File: config.mk
export PLATFORM = asap7
export DESIGN_NAME = pipeline_hazard_ctrl_flat
export DESIGN_NICKNAME = d
export VERILOG_FILES = /design/src/rtl/pipeline_hazard_ctrl_if.sv /design/src/rtl/pipeline_hazard_ctrl.sv /design/src/flat_wrapper.sv
export SDC_FILE = /design/constraint.sdc
export NUM_CORES = 1
export LEC_CHECK = 0
export BUFFER_PORTS_ARGS = -buffer_cell BUFx2_ASAP7_75t_R
export CORE_MARGIN = 1.2
export CORE_UTILIZATION = 45
export CORNER = TC
export CTS_CLUSTER_SIZE = 10
export DETAILED_ROUTE_END_ITERATION = 7
export PLACE_DENSITY_LB_ADDON = 0.12
export SLEW_MARGIN = 0
export SYNTH_ARGS = -nofsm -noshare
export SYNTH_HDL_FRONTEND = slang
export SYNTH_SLANG_ARGS = --single-unit
File: constraint.sdc
# times in ps, capacitances in fF
create_clock -name Clk -period 520 [get_ports Clk]
set_clock_uncertainty 20 [all_clocks]
set_input_delay 78 -clock Clk [delete_from_list [all_inputs] [get_ports Clk]]
set_output_delay 78 -clock Clk [all_outputs]
set_load 2 [all_outputs]
File: src/rtl/pipeline_hazard_ctrl_if.sv
// Bundle between the pipeline datapath and the hazard controller.
//
// The datapath side (master) drives the ID/EX hazard information.
// The controller side (slave) returns the pipeline-register controls,
// the multiply status and the performance counters.
//
// Signals:
//   ID_Rs, ID_Rt, ID_UsesRs, ID_UsesRt   source operands of the ID instruction
//   EX_MemRead, EX_RegWrite, EX_Rd       load/writeback info of the EX instruction
//   EX_BranchTaken, EX_MulStart          control-flow and multiply events in EX
//   PC_Stall, IFID_Stall, IFID_Flush,
//   IDEX_Stall, IDEX_Flush, EXMEM_Flush  pipeline-register controls
//   MulBusy, MulDone                     multiply sequencer status
//   StallCount, FlushCount               saturating performance counters
interface pipeline_hazard_ctrl_if #(
  parameter int REG_W = 5,
  parameter int CNT_W = 32
);
  logic [REG_W-1:0] ID_Rs;
  logic [REG_W-1:0] ID_Rt;
  logic             ID_UsesRs;
  logic             ID_UsesRt;
  logic             EX_MemRead;
  logic             EX_RegWrite;
  logic [REG_W-1:0] EX_Rd;
  logic             EX_BranchTaken;
  logic             EX_MulStart;
  logic             PC_Stall;
  logic             IFID_Stall;
  logic             IFID_Flush;
  logic             IDEX_Stall;
  logic             IDEX_Flush;
  logic             EXMEM_Flush;
  logic             MulBusy;
  logic             MulDone;
  logic [CNT_W-1:0] StallCount;
  logic [CNT_W-1:0] FlushCount;

  modport master (
    output ID_Rs, ID_Rt, ID_UsesRs, ID_UsesRt,
    output EX_MemRead, EX_RegWrite, EX_Rd, EX_BranchTaken, EX_MulStart,
    input  PC_Stall, IFID_Stall, IFID_Flush, IDEX_Stall, IDEX_Flush, EXMEM_Flush,
    input  MulBusy, MulDone, StallCount, FlushCount
  );

  modport slave (
    input  ID_Rs, ID_Rt, ID_UsesRs, ID_UsesRt,
    input  EX_MemRead, EX_RegWrite, EX_Rd, EX_BranchTaken, EX_MulStart,
    output PC_Stall, IFID_Stall, IFID_Flush, IDEX_Stall, IDEX_Flush, EXMEM_Flush,
    output MulBusy, MulDone, StallCount, FlushCount
  );
endinterface

File: src/rtl/pipeline_hazard_ctrl.sv
// Central hazard controller for the 5-stage MIPS32 core.
//
// Produces stall/flush controls for the PC and the IF/ID, ID/EX and EX/MEM
// pipeline registers. Handles taken branches resolved in EX, multi-cycle
// multiplies held in EX, and load-use hazards, with priority
// branch > multiply > load-use. Also keeps saturating counters of stall
// cycles and flush cycles.
//
// Ports:
//   Clk    core clock
//   Reset  synchronous active-high reset (controls are also forced low
//          combinationally while it is high)
//   bus    pipeline_hazard_ctrl_if.slave: hazard inputs in, controls,
//          multiply status and counters out
module pipeline_hazard_ctrl #(
  parameter int MUL_LATENCY = 4,
  parameter int REG_W       = 5,
  parameter int CNT_W       = 32
) (
  input logic                  Clk,
  input logic                  Reset,
  pipeline_hazard_ctrl_if.slave bus
);

  localparam int MW = $clog2(MUL_LATENCY) + 1;
  localparam logic [REG_W-1:0] ZeroReg = '0;

  typedef enum logic {IDLE, MUL_BUSY} state_t;

  state_t           state;
  logic [MW-1:0]    mcnt;
  logic [CNT_W-1:0] stallCnt;
  logic [CNT_W-1:0] flushCnt;

  logic inIdle;
  logic busy;
  logic branch;
  logic mulGo;
  logic hazard;
  logic loadUse;

  // Event decode. In MUL_BUSY the EX stage is frozen, so branch and multiply
  // start inputs are stale and are only honoured from IDLE. A one-cycle
  // multiply needs no sequencing at all, so it never starts the FSM.
  always_comb begin
    inIdle  = (state == IDLE);
    busy    = (state == MUL_BUSY);
    branch  = inIdle & bus.EX_BranchTaken;
    mulGo   = inIdle & ~bus.EX_BranchTaken & bus.EX_MulStart & (MUL_LATENCY > 1);
    hazard  = bus.EX_MemRead & bus.EX_RegWrite & (bus.EX_Rd != ZeroReg) &
              ((bus.ID_UsesRs & (bus.ID_Rs == bus.EX_Rd)) |
               (bus.ID_UsesRt & (bus.ID_Rt == bus.EX_Rd)));
    loadUse = inIdle & ~branch & ~mulGo & hazard;
  end

  // Pipeline controls are combinational so they act in the same cycle the
  // hazard is seen. Reset masks everything so the pipeline registers
  // clear cleanly while the core is held.
  always_comb begin
    bus.PC_Stall    = ~Reset & (busy | loadUse);
    bus.IFID_Stall  = ~Reset & (busy | loadUse);
    bus.IFID_Flush  = ~Reset & branch;
    bus.IDEX_Stall  = ~Reset & busy;
    bus.IDEX_Flush  = ~Reset & (branch | loadUse);
    bus.EXMEM_Flush = ~Reset & busy;
    bus.MulBusy     = ~Reset & busy;
    bus.MulDone     = ~Reset & busy & (mcnt == MW'(1));
    bus.StallCount  = stallCnt;
    bus.FlushCount  = flushCnt;
  end

  // Multiply sequencer. The start cycle itself is not stalled, so the busy
  // period is MUL_LATENCY-1 cycles, counted down to 1.
  always_ff @(posedge Clk) begin
    if (Reset) begin
      state <= IDLE;
      mcnt  <= '0;
    end else begin
      case (state)
        IDLE: begin
          if (mulGo) begin
            state <= MUL_BUSY;
            mcnt  <= MW'(MUL_LATENCY - 1);
          end
        end
        MUL_BUSY: begin
          mcnt <= mcnt - MW'(1);
          if (mcnt == MW'(1)) begin
            state <= IDLE;
          end
        end
        default: begin
          state <= IDLE;
          mcnt  <= '0;
        end
      endcase
    end
  end

  // Performance counters stick at all-ones so a long run never reads as a
  // small count after wrapping.
  always_ff @(posedge Clk) begin
    if (Reset) begin
      stallCnt <= '0;
      flushCnt <= '0;
    end else begin
      if (bus.PC_Stall && (stallCnt != '1)) begin
        stallCnt <= stallCnt + CNT_W'(1);
      end
      if ((bus.IFID_Flush || bus.IDEX_Flush) && (flushCnt != '1)) begin
        flushCnt <= flushCnt + CNT_W'(1);
      end
    end
  end

endmodule

File: src/flat_wrapper.sv
// flat-port wrapper written by rule: the top's interface ports become plain ports
module pipeline_hazard_ctrl_flat 
#(
  parameter int MUL_LATENCY = 4,
  parameter int REG_W       = 5,
  parameter int CNT_W       = 32
)
  (Clk, Reset, bus_ID_Rs, bus_ID_Rt, bus_ID_UsesRs, bus_ID_UsesRt, bus_EX_MemRead, bus_EX_RegWrite, bus_EX_Rd, bus_EX_BranchTaken, bus_EX_MulStart, bus_PC_Stall, bus_IFID_Stall, bus_IFID_Flush, bus_IDEX_Stall, bus_IDEX_Flush, bus_EXMEM_Flush, bus_MulBusy, bus_MulDone, bus_StallCount, bus_FlushCount);
  pipeline_hazard_ctrl_if #(.REG_W(REG_W), .CNT_W(CNT_W)) bus_i ();
  input logic Clk;
  input logic Reset;
  input wire logic [$bits(bus_i.ID_Rs)-1:0] bus_ID_Rs;
  input wire logic [$bits(bus_i.ID_Rt)-1:0] bus_ID_Rt;
  input wire logic [$bits(bus_i.ID_UsesRs)-1:0] bus_ID_UsesRs;
  input wire logic [$bits(bus_i.ID_UsesRt)-1:0] bus_ID_UsesRt;
  input wire logic [$bits(bus_i.EX_MemRead)-1:0] bus_EX_MemRead;
  input wire logic [$bits(bus_i.EX_RegWrite)-1:0] bus_EX_RegWrite;
  input wire logic [$bits(bus_i.EX_Rd)-1:0] bus_EX_Rd;
  input wire logic [$bits(bus_i.EX_BranchTaken)-1:0] bus_EX_BranchTaken;
  input wire logic [$bits(bus_i.EX_MulStart)-1:0] bus_EX_MulStart;
  output wire logic [$bits(bus_i.PC_Stall)-1:0] bus_PC_Stall;
  output wire logic [$bits(bus_i.IFID_Stall)-1:0] bus_IFID_Stall;
  output wire logic [$bits(bus_i.IFID_Flush)-1:0] bus_IFID_Flush;
  output wire logic [$bits(bus_i.IDEX_Stall)-1:0] bus_IDEX_Stall;
  output wire logic [$bits(bus_i.IDEX_Flush)-1:0] bus_IDEX_Flush;
  output wire logic [$bits(bus_i.EXMEM_Flush)-1:0] bus_EXMEM_Flush;
  output wire logic [$bits(bus_i.MulBusy)-1:0] bus_MulBusy;
  output wire logic [$bits(bus_i.MulDone)-1:0] bus_MulDone;
  output wire logic [$bits(bus_i.StallCount)-1:0] bus_StallCount;
  output wire logic [$bits(bus_i.FlushCount)-1:0] bus_FlushCount;
  assign bus_i.ID_Rs = bus_ID_Rs;
  assign bus_i.ID_Rt = bus_ID_Rt;
  assign bus_i.ID_UsesRs = bus_ID_UsesRs;
  assign bus_i.ID_UsesRt = bus_ID_UsesRt;
  assign bus_i.EX_MemRead = bus_EX_MemRead;
  assign bus_i.EX_RegWrite = bus_EX_RegWrite;
  assign bus_i.EX_Rd = bus_EX_Rd;
  assign bus_i.EX_BranchTaken = bus_EX_BranchTaken;
  assign bus_i.EX_MulStart = bus_EX_MulStart;
  assign bus_PC_Stall = bus_i.PC_Stall;
  assign bus_IFID_Stall = bus_i.IFID_Stall;
  assign bus_IFID_Flush = bus_i.IFID_Flush;
  assign bus_IDEX_Stall = bus_i.IDEX_Stall;
  assign bus_IDEX_Flush = bus_i.IDEX_Flush;
  assign bus_EXMEM_Flush = bus_i.EXMEM_Flush;
  assign bus_MulBusy = bus_i.MulBusy;
  assign bus_MulDone = bus_i.MulDone;
  assign bus_StallCount = bus_i.StallCount;
  assign bus_FlushCount = bus_i.FlushCount;
  pipeline_hazard_ctrl #(.MUL_LATENCY(MUL_LATENCY), .REG_W(REG_W), .CNT_W(CNT_W)) u_core (.Clk(Clk), .Reset(Reset), .bus(bus_i));
endmodule
* Word level (Yosys, flattened, before mapping) *
Index checks and enable logic that the tools add are counted.

storage, ports and cells
  flip-flop bits (word level) = 68
  bits of input ports = 23
  output and inout bits = 72

operators by class
  $add $sub $neg = 3
  equality and inequality tests = 6
  multiplexer cells = 5
  bitwise operators = 24
  reductions and logical operators = 4

operators by type and width
  cell                                               number
  adder 32 x 1 -> 32 bit (second input constant)     2
  != test 32 bit (second input constant)             2
  AND 1 bit                                          16
  == test 5 bit                                      2
  one-hot mux 3 bit (2 select lines)                 1
  inverter 1 bit                                     5
  nonzero test 5 bit                                 1
  == test 3 x 1 -> 1 bit (second input constant)     1
  2-to-1 mux 3 bit                                   1
  bitwise OR 1 bit                                   3
  subtractor 3 x 1 -> 3 bit (second input constant)  1
  logical AND 1 bit                                  2
  2-to-1 mux 1 bit                                   2
  != test 2 bit (second input constant)              1
  one-hot mux 1 bit (2 select lines)                 1
  logical OR 1 bit                                   1

* Longest topological paths before layout *
Gate-level depths: netlist of the first run.

  depth after elaboration = 10
  gate-level depth with buffers = 9
  mapped depth without buffers = 7

* Worst setup path after synthesis of the first run *
OpenSTA, ideal clock, no wires.

  path kind = input-to-output
  start point = input port bus_ID_Rs[2]
  end point = output port bus_PC_Stall
  arrival = 340.4 ps
  data required time = 422.0 ps
  slack = 81.6 ps
  cell stages on the path = 9
  cells stage by stage = XOR2x2 OR4x1 OR3x1 AO21x1 AO21x1 BUFx2 BUFx2 INVx1 BUFx2

on the way
  word-level cells in the longest chain between the ends = 7

ends and longest elaborated chain
  element           line                        text
  start, declared   flat_wrapper.sv:12          input wire logic [$bits(bus_i.ID_Rs)-1:0] bus_ID_Rs;
  == test 5 bit     pipeline_hazard_ctrl.sv:51  ((bus.ID_UsesRs & (bus.ID_Rs == bus.EX_Rd)) |
  AND 1 bit         pipeline_hazard_ctrl.sv:51
  bitwise OR 1 bit  pipeline_hazard_ctrl.sv:51
  AND 1 bit         pipeline_hazard_ctrl.sv:50  hazard = bus.EX_MemRead & bus.EX_RegWrite & (bus.EX_Rd != ZeroReg) &
  AND 1 bit         pipeline_hazard_ctrl.sv:53  loadUse = inIdle & ~branch & ~mulGo & hazard;
  bitwise OR 1 bit  -
  AND 1 bit         -
  end, declared     flat_wrapper.sv:21          output wire logic [$bits(bus_i.PC_Stall)-1:0] bus_PC_Stall;

Every way passes these cells.

* Worst setup path in the final report of the first run *
  start point = register u_core.flushCnt[3] (netlist: u_core.bus.FlushCount[3])
  end point = register u_core.flushCnt[24] (netlist: u_core.bus.FlushCount[24])

on the way
  word-level cells in the longest chain between the ends = 2
  elaborated cells between the ends (all ways) = 3

ends and longest elaborated chain
  element                                                                         line                         text
  start, declared                                                                 pipeline_hazard_ctrl.sv:33   logic [CNT_W-1:0] flushCnt;
  start signal, assigned                                                          pipeline_hazard_ctrl.sv:111  flushCnt <= flushCnt + CNT_W'(1);
  parallel branches: the longest is 2 deep, another holds adder 32 x 1 -> 32 bit  -

Parallel ways; which one is timed is not known.
A chain may end at the register's enable or synchronous reset.

==> results.py, run 1 <==
metrics = {
    "worst_setup_path": {
        "r2r_slack_ps": 47,
        "path_class": "flop to flop",
        "cp_slowest_cell": "OR5x1",
        "slowest_delay_ps": 69,
        "cp.arrival_ps": 510,
        "critical_path_required_ps": 557,
        "crit_path_cell_trace": "OR5x1 -> OR4x2 -> NOR2x1 -> AND5x1 -> AO21x1 -> BUFx3 -> NOR3x1 -> OA211x2",
        "worstSetupEndpointType": "flop",
        "cp_max_fo": 31,
        "start_kind": "flop",
    },
    "synthesis": {
        "synth_area_leaders": "DFFHQNx1 (36%), OAI21x1 (7.5%), INVx1 (6.7%)",
        "synth-seq-cells": 68,
        "netlist_area_um2": 54.4,
        "syn_inst": 438,
        "yosysUniqueCellTypes": 30,
        "yosysWarnings": 1,
        "seq_area_frac_synth_pct": 36.5,
        "synth.avg_cell_area_um2": 0.124,
        "netlist.area_leader.share_pct": 36.5,
        "synth_top_cell_by_area": "DFFHQNx1",
        "synth_nets": 461,
    },
    "clocking": {
        "cts_tree": "done",
        "cts-hold-fix-buffers": 0,
        "cts_sinks": 68,
        "cts_resized": 0,
        "clk_latency_ps": 63,
        "clk_pin_slew_ps": 22,
        "cts_buffers": 9,
        "ctsRootBufferMaster": "BUFx4",
        "clk_path_buf_depth": 2,
        "htree_levels": 3,
        "post-cts-setup-buffers": 0,
    },
    "drt": {
        "routed_wl_mm": 1.15,
        "first_iter_violations": 95,
        "drc": 0,
        "ant_nets": 0,
        "drt-vias-per-instance": 7.01,
        "wl_per_cell_um": 1.89,
        "vias": 4269,
        "first_pass_iters": 4,
    },
    "layout": {
        "nFillCells": 673,
        "drive_above_1_share_pct": 35.7,
        "multi_input_area_um2": 29.2,
        "regArea_um2": 19.8,
        "fin_area_um2": 63.9,
        "final_cell_mix": "BUFx2 (97), INVx1 (83), DFFHQNx1 (68), OR3x1 (40), OAI21x1 (35)",
        "diodes": 0,
        "mostFrequentLayoutCell": "BUFx2",
        "finalNonFillerCells": 609,
        "synthToLayoutAreaGrowth_pct": 17.6,
        "layout.nets": 547,
    },
    "timing": {
        "period_needed_ps": 473,
        "period_share_pct": 90.9,
        "setup_viol": 0,
        "max_slew.worst_pin.slew_ps": 112,
        "rsz0062_at_grt": "false",
        "drv_slew": 0,
        "slew-limit-headroom_pct": 64.9,
        "hold_viol_final": 0,
        "max_clock_freq_ghz": 2.11,
        "fin_tns_setup_ps": 0,
        "layout_setup_ws_ps": 47.1,
    },
    "global_routing": {
        "track_usage_pct": 7.98,
        "grt_pass1_vias": 3976,
        "grt-ovfl-total": 0,
        "grt_pass1_wl_mm": 1.88,
        "grt_max_degree": 47,
    },
    "floorplanning": {
        "initial_core_util_pct": 46.2,
        "io_pins": 95,
        "die_h_um": 13.4,
        "die_w_um": 13.4,
        "dieArea_um2": 179,
        "rows": 40,
        "core_area_um2": 118,
    },
    "run_status": {
        "status": "finished, final reports clean",
    },
    "power_and_ir_drop": {
        "leakage_nw": 58.6,
        "combPwrFrac_pct": 9.0,
        "pwr_density_cell_mw_per_mm2": 4580,
        "vdd_drop_max_mv": 2.26,
        "pwr-share-seq_pct": 53.9,
        "sw_frac_of_total_pct": 24.1,
        "p_sw_mw": 0.0704,
        "power_mw": 0.293,
        "clockPowerShare_pct": 37.1,
        "p_int_mw": 0.222,
    },
    "place": {
        "dp_hpwl_um": 864,
        "gp_congestion": 0.543,
        "pre_cts_ws_ps": 53.9,
        "dp_cells": 593,
        "io_buffers": 94,
        "placed_area_um2": 62.2,
    },
    "run": {
        "maxCapViolations": 0,
    },
    "min_path": {
        "min_path_type": "flop to flop",
    },
}
## state kept, by name, indices dropped and copies added (netlist names)
register and flops:
u_core.mcnt 3, u_core.bus.FlushCount 32, u_core.busy 1, u_core.bus.StallCount 32
## cell type report
class	instances	share of cell area (%)
multi-input combinational	263	45.6
tap	80	3.65
sequential	68	31.0
clock buffer	16	2.65
inverter	83	5.68
timing repair buffer	99	11.4
## critical path, delay by kind of cell (launching register included)
| kind | cells | cell delay (ps) |
|---|---|---|
| simple gates | 5 | 263 |
| flops | 1 | 66 |
| compound gates | 2 | 66 |
| buf+inv | 1 | 49 |
## Yosys cell counts
master / number
AND5x1: 1
NAND2x1: 6
AND2x2: 5
XOR2x2: 6
OA211x2: 27
OA31x2: 1
BUFx3: 1
NOR2x1: 11
AND4x1: 3
DFFHQNx1: 68
INVx1: 83
AO32x1: 1
OR2x2: 14
OR3x1: 40
XNOR2x2: 5
OR4x1: 28
AO222x2: 1
OR5x1: 11
OAI22x1: 1
AOI21x1: 11
AOI221x1: 4
NOR3x1: 2
AND3x1: 13
OAI21x1: 35
AOI211x1: 10
OR4x2: 1
AO211x2: 3
OA21x2: 11
BUFx2: 23
AO21x1: 12
## kinds of logic after synthesis
kind of cell           after synthesis  share of synthesized area (%)
buffers and inverters              107                           9.92
AO/OA/AOI/OAI                      117                           26.9
AND/OR/NAND/NOR                    135                           23.5
XOR/XNOR                            11                           3.24
flip-flops                          68                           36.5
## layer usage
metal / wire length (um) / GRT usage (%) / vias to the layer above
M7: 0 / 0 / -
M6: 0 / 0 / 0
M5: 46 / 3.18 / 0
M4: 102 / 3.53 / 51
M3: 507 / 14.0 / 230
M2: 496 / 18.7 / 2279
M1: - / - / 1709
## power by group through the flow
stage / Combinational (mW) / Sequential [mW] / Clock (mW)
CTS: 0.0264 / 0.158 / 0.110
floorplan: 0.0210 / 0.164 / 0
finish: 0.0262 / 0.158 / 0.109
global placement: 0.0261 / 0.164 / 0
global route: 0.0276 / 0.158 / 0.116
detailed placement: 0.0264 / 0.164 / 0
## through the flow
step	utilization, %	hold WS (ps)
finish	54.3	34.6
global route	54.3	34.2
CTS	54.3	33.5
detailed placement	52.8	33.8
global placement	52.8	33.9
floorplan	-	32.0
## worst paths after layout
check | startpoint | endpoint | cells after the start
worst max-delay path | u_core.bus.FlushCount[3]$_SDFFE_PP0P_ | u_core.bus.FlushCount[24]$_SDFFE_PP0P_ | 8
worst min-delay path | u_core.bus.FlushCount[31]$_SDFFE_PP0P_ | u_core.bus.FlushCount[31]$_SDFFE_PP0P_ | 1
worst max register to register | u_core.bus.FlushCount[3]$_SDFFE_PP0P_ | u_core.bus.FlushCount[24]$_SDFFE_PP0P_ | 8
worst min register to register | u_core.bus.FlushCount[31]$_SDFFE_PP0P_ | u_core.bus.FlushCount[31]$_SDFFE_PP0P_ | 1
Power figures use the tool's default switching activity.
==> run 2: changes to the inputs <==
CORE_MARGIN = 2   (was 1.2)
==> results.py, run 2 (synthesized netlist as in run 1, its figures left out) <==
metrics = {
    "run_status": {
        "status": "finished, final reports clean",
    },
    "clocking": {
        "htree_levels": 3,
        "post-cts-setup-buffers": 0,
        "clk_latency_ps": 62,
        "cts_sinks": 68,
        "ctsRootBufferMaster": "BUFx4",
        "cts_resized": 0,
        "clk_pin_slew_ps": 22,
        "cts-hold-fix-buffers": 0,
        "clk_path_buf_depth": 2,
        "cts_buffers": 9,
        "cts_tree": "done",
    },
    "floorplanning": {
        "io_pins": 95,
        "initial_core_util_pct": 46.2,
        "rows": 40,
        "dieArea_um2": 225,
        "die_h_um": 15.0,
        "core_area_um2": 118,
        "die_w_um": 15.0,
    },
    "timing": {
        "max_slew.worst_pin.slew_ps": 123,
        "hold_viol_final": 0,
        "slew-limit-headroom_pct": 61.4,
        "period_needed_ps": 463,
        "period_share_pct": 89.1,
        "drv_slew": 0,
        "fin_tns_setup_ps": 0,
        "rsz0062_at_grt": "false",
        "setup_viol": 0,
        "max_clock_freq_ghz": 2.16,
    },
    "worst_setup_path": {
        "cp_max_fo": 8,
        "r2r_slack_ps": 57,
        "reg2reg_to": "u_core.bus.FlushCount[30]$_SDFFE_PP0P_",
        "r2r.worst_path.cells": 7,
        "start_kind": "flop",
        "rr_startpoint": "u_core.bus.FlushCount[3]$_SDFFE_PP0P_",
        "path_class": "flop to flop",
        "critical_path_required_ps": 557,
        "worstSetupEndpointType": "flop",
        "cp.arrival_ps": 500,
    },
    "drt": {
        "first_pass_iters": 3,
        "ant_nets": 0,
        "m4_length_um": 135,
        "drt-vias-per-instance": 6.84,
        "first_iter_violations": 114,
        "wl_m3_um": 538,
        "wl_m2_um": 503,
        "vias": 4184,
        "wl_per_cell_um": 1.98,
        "routed_wl_mm": 1.21,
        "drc": 0,
    },
    "layout": {
        "regArea_um2": 19.8,
        "mostFrequentLayoutCell": "BUFx2",
        "drive_above_1_share_pct": 36.1,
        "synthToLayoutAreaGrowth_pct": 18.3,
        "nFillCells": 671,
        "utilization_pct": 54.6,
        "multi_input_area_um2": 29.2,
        "layout.nets": 550,
        "diodes": 0,
        "final_cell_mix": "BUFx2 (98), INVx1 (83), DFFHQNx1 (68), OR3x1 (40), OAI21x1 (35)",
    },
    "global_routing": {
        "grt_pass1_wl_mm": 1.94,
        "grt-ovfl-total": 0,
        "grt_pass1_vias": 3967,
        "grt_max_degree": 47,
        "track_usage_pct": 6.48,
    },
    "min_path": {
        "min_path_cells": 2,
        "whs_endpoint": "u_core.bus.FlushCount[31]$_SDFFE_PP0P_",
        "hold_start": "Reset",
        "min_path_type": "input port to flop",
    },
    "place": {
        "io_buffers": 94,
        "gp_congestion": 0.544,
        "dp_hpwl_um": 929,
    },
    "power_and_ir_drop": {
        "vdd_drop_max_mv": 2.19,
        "pwr_density_cell_mw_per_mm2": 4590,
        "leakage_nw": 59.5,
    },
    "run": {
        "maxCapViolations": 0,
    },
}
[run 2: changes by cell type in the layout (fill, tap and decap cells not counted)]
cell,before,now
BUFx2,97,98
BUFx4f,3,1
BUFx6f,0,2
BUFx10,1,2
BUFx3,5,6
[run 2: metal layers]
metal  vias to the layer above  part of all wire (%)  global-route usage (%)
M7                           -                     0                       0
M6                           0                     0                       0
M3                         211                    44                    11.7
M4                          49                    11                    3.77
M2                        2209                    41                    14.3
M1                        1715                     -                       -
M5                           0                   3.0                    2.16
[run 2: worst max-delay path by stage]
| stage | startpoint | endpoint | slack [ps] |
|---|---|---|---|
| after floorplan | bus_ID_Rs[2] | bus_PC_Stall | 82 |
| after global placement | u_core.bus.FlushCount[3]$_SDFFE_PP0P_ | u_core.bus.FlushCount[30]$_SDFFE_PP0P_ | 67 |
| after detailed placement | u_core.bus.FlushCount[3]$_SDFFE_PP0P_ | u_core.bus.FlushCount[30]$_SDFFE_PP0P_ | 64 |
| after CTS | u_core.bus.FlushCount[3]$_SDFFE_PP0P_ | u_core.bus.FlushCount[30]$_SDFFE_PP0P_ | 58 |
| after global routing | u_core.bus.FlushCount[3]$_SDFFE_PP0P_ | u_core.bus.FlushCount[30]$_SDFFE_PP0P_ | 48 |
| final | u_core.bus.FlushCount[3]$_SDFFE_PP0P_ | u_core.bus.FlushCount[30]$_SDFFE_PP0P_ | 57 |
[run 2: metrics by stage]
step / total power [mW] / hold WS, ps / cells / area [um^2] / setup WS (ps)
2_1_floorplan: 0.185 / 32.0 / 438 / 54.4 / 81.6
3_3_place_gp: 0.191 / 33.3 / 596 / 62.6 / 66.9
3_5_place_dp: 0.191 / 33.8 / 596 / 62.6 / 63.5
4_1_cts: 0.297 / 25.0 / 612 / 64.4 / 58.1
5_1_grt: 0.304 / 24.5 / 612 / 64.4 / 47.6
6_report: 0.295 / 27.0 / 612 / 64.4 / 56.9
[run 2: critical path: stages (launching register included)]
cell and delay [ps]:
DFFHQNx1 66, OR5x1 69, OR4x2 64, OR5x1 75
OR4x1 52, OR3x1 39, OR3x1 36, OA211x2 34
[run 2: area by class of cell]
type                       instances  share of cell area, %
sequential                        68                   30.8
inverter                          83                   5.64
timing repair buffer             102                   11.9
multi-input combinational        263                   45.3
clock buffer                      16                   2.70
tap                               80                   3.62
[run 2: where the power goes]
group	switching (mW)	internal, mW	leakage (nW)
Sequential	0.00226	0.156	14.9
Clock	0.0526	0.0580	2.10
Combinational	0.0149	0.0120	42.5
Total	0.0697	0.226	59.5
==> run 3: changes to the inputs <==
--- a/config.mk
+++ b/config.mk
@@ -8,4 +8,6 @@
 export BUFFER_PORTS_ARGS = -buffer_cell BUFx2_ASAP7_75t_R
+export CELL_PAD_IN_SITES_DETAIL_PLACEMENT = 1
+export CELL_PAD_IN_SITES_GLOBAL_PLACEMENT = 1
 export CORE_MARGIN = 2
-export CORE_UTILIZATION = 45
+export CORE_UTILIZATION = 43
 export CORNER = TC
--- a/constraint.sdc
+++ b/constraint.sdc
@@ -5,2 +5,2 @@
 set_output_delay 78 -clock Clk [all_outputs]
-set_load 2 [all_outputs]
+set_load 5 [all_outputs]
==> results.py, run 3 (synthesized netlist as in run 1, its figures left out) <==
metrics = {
    "clocking": {
        "clk_latency_ps": 63,
        "cts_buffers": 9,
        "post-cts-setup-buffers": 0,
        "htree_levels": 3,
        "cts_sinks": 68,
        "cts-hold-fix-buffers": 0,
        "ctsRootBufferMaster": "BUFx4",
        "cts_resized": 0,
        "cts_tree": "done",
        "clk_path_buf_depth": 2,
        "clk_pin_slew_ps": 21,
    },
    "floorplanning": {
        "rows": 41,
        "die_w_um": 15.2,
        "core_area_um2": 124,
        "die_h_um": 15.2,
        "dieArea_um2": 232,
        "io_pins": 95,
        "initial_core_util_pct": 43.9,
    },
    "worst_setup_path": {
        "cp.arrival_ps": 511,
        "crit_path_cell_trace": "OR5x1 -> OR4x2 -> NOR2x1 -> AND5x1 -> AO21x1 -> BUFx3 -> NOR3x1 -> OA211x2",
        "start_kind": "flop",
        "critical_path_required_ps": 558,
        "path_class": "flop to flop",
        "cp_max_fo": 31,
        "cp_slowest_cell": "OR5x1",
        "slowest_delay_ps": 69,
        "worstSetupEndpointType": "flop",
    },
    "global_routing": {
        "grt_pass1_vias": 4216,
        "grt_max_degree": 47,
        "track_usage_pct": 6.97,
        "grt_pass1_wl_mm": 2.10,
        "grt-ovfl-total": 0,
    },
    "drt": {
        "drc": 0,
        "ant_nets": 0,
        "drt-vias-per-instance": 7.01,
        "first_iter_violations": 116,
        "first_pass_iters": 2,
        "wl_m3_um": 583,
        "vias": 4274,
        "wl_per_cell_um": 2.12,
        "wl_m2_um": 524,
        "routed_wl_mm": 1.30,
        "m4_length_um": 145,
    },
    "layout": {
        "layout.nets": 547,
        "nFillCells": 894,
        "final_cell_mix": "BUFx2 (96), INVx1 (83), DFFHQNx1 (68), OR3x1 (40), OAI21x1 (35)",
        "diodes": 0,
        "synthToLayoutAreaGrowth_pct": 17.7,
        "drive_above_1_share_pct": 35.6,
        "mostFrequentLayoutCell": "BUFx2",
    },
    "power_and_ir_drop": {
        "leakage_nw": 58.7,
        "pwr_density_cell_mw_per_mm2": 4630,
        "vdd_drop_max_mv": 2.56,
    },
    "timing": {
        "period_needed_ps": 473,
        "hold_viol_final": 0,
        "layout_setup_ws_ps": 47.5,
        "max_clock_freq_ghz": 2.12,
        "drv_slew": 0,
        "slew-limit-headroom_pct": 62.8,
        "period_share_pct": 90.9,
        "rsz0062_at_grt": "false",
        "setup_viol": 0,
        "fin_tns_setup_ps": 0,
        "max_slew.worst_pin.slew_ps": 119,
    },
    "run_status": {
        "status": "finished, final reports clean",
    },
    "place": {
        "io_buffers": 94,
        "dp_hpwl_um": 997,
        "pre_cts_ws_ps": 52.6,
        "gp_congestion": 0.550,
    },
    "run": {
        "maxCapViolations": 0,
    },
    "min_path": {
        "min_path_type": "input port to flop",
    },
}
[run 3: cell types whose count changed in the layout (fill, tap and decap cells not counted), sizes merged]
cell | previous run | this run
BUF | 118 | 114
[run 3: metal layers]
layer | share of wire, % | track usage [%]
M7 | 0 | 0
M6 | 0 | 0
M5 | 3.2 | 2.31
M4 | 11 | 4.25
M3 | 45 | 13.0
M2 | 40 | 14.7
[run 3: metrics by stage]
step / total power, mW / hold WS [ps] / cell area, um^2 / cells / util (%)
global route: 0.305 / 26.4 / 64.0 / 610 / 51.7
finish: 0.296 / 28.6 / 64.0 / 610 / 51.7
global placement: 0.192 / 33.2 / 62.3 / 595 / 50.3
CTS: 0.299 / 27.9 / 64.0 / 610 / 51.7
floorplan: 0.186 / 32.0 / 54.4 / 438 / -
detailed placement: 0.193 / 33.9 / 62.3 / 595 / 50.3
[run 3: report_power, final]
| group | total [mW] | switching [mW] | internal [mW] |
|---|---|---|---|
| Combinational | 0.0279 | 0.0164 | 0.0114 |
| Clock | 0.111 | 0.0529 | 0.0578 |
| Sequential | 0.158 | 0.00231 | 0.156 |
[run 3: final timing paths]
check                                         startpoint                                     end  slack (ps)  depth (start not counted)
setup / recovery   u_core.bus.FlushCount[3]$_SDFFE_PP0P_  u_core.bus.FlushCount[24]$_SDFFE_PP0P_          47                          8
hold / removal                                     Reset  u_core.bus.FlushCount[31]$_SDFFE_PP0P_          29                          2
setup reg to reg   u_core.bus.FlushCount[3]$_SDFFE_PP0P_  u_core.bus.FlushCount[24]$_SDFFE_PP0P_          47                          8
hold reg to reg   u_core.bus.FlushCount[31]$_SDFFE_PP0P_  u_core.bus.FlushCount[31]$_SDFFE_PP0P_          34                          1
[run 3: final cells by class]
class	count	area [um^2]	share of cell area, %
Tap cell	82	2.39	3.74
Multi-Input combinational cell	263	29.2	45.6
Sequential cell	68	19.8	31.0
Inverter	83	3.63	5.67
Timing Repair Buffer	99	7.29	11.4
Clock buffer	15	1.71	2.67
[run 3: critical path, delay by kind of cell (launching register included)]
family / cells / cell delay, ps
compound gates: 2 / 66
buf+inv: 1 / 49
flops: 1 / 65
simple gates: 5 / 263
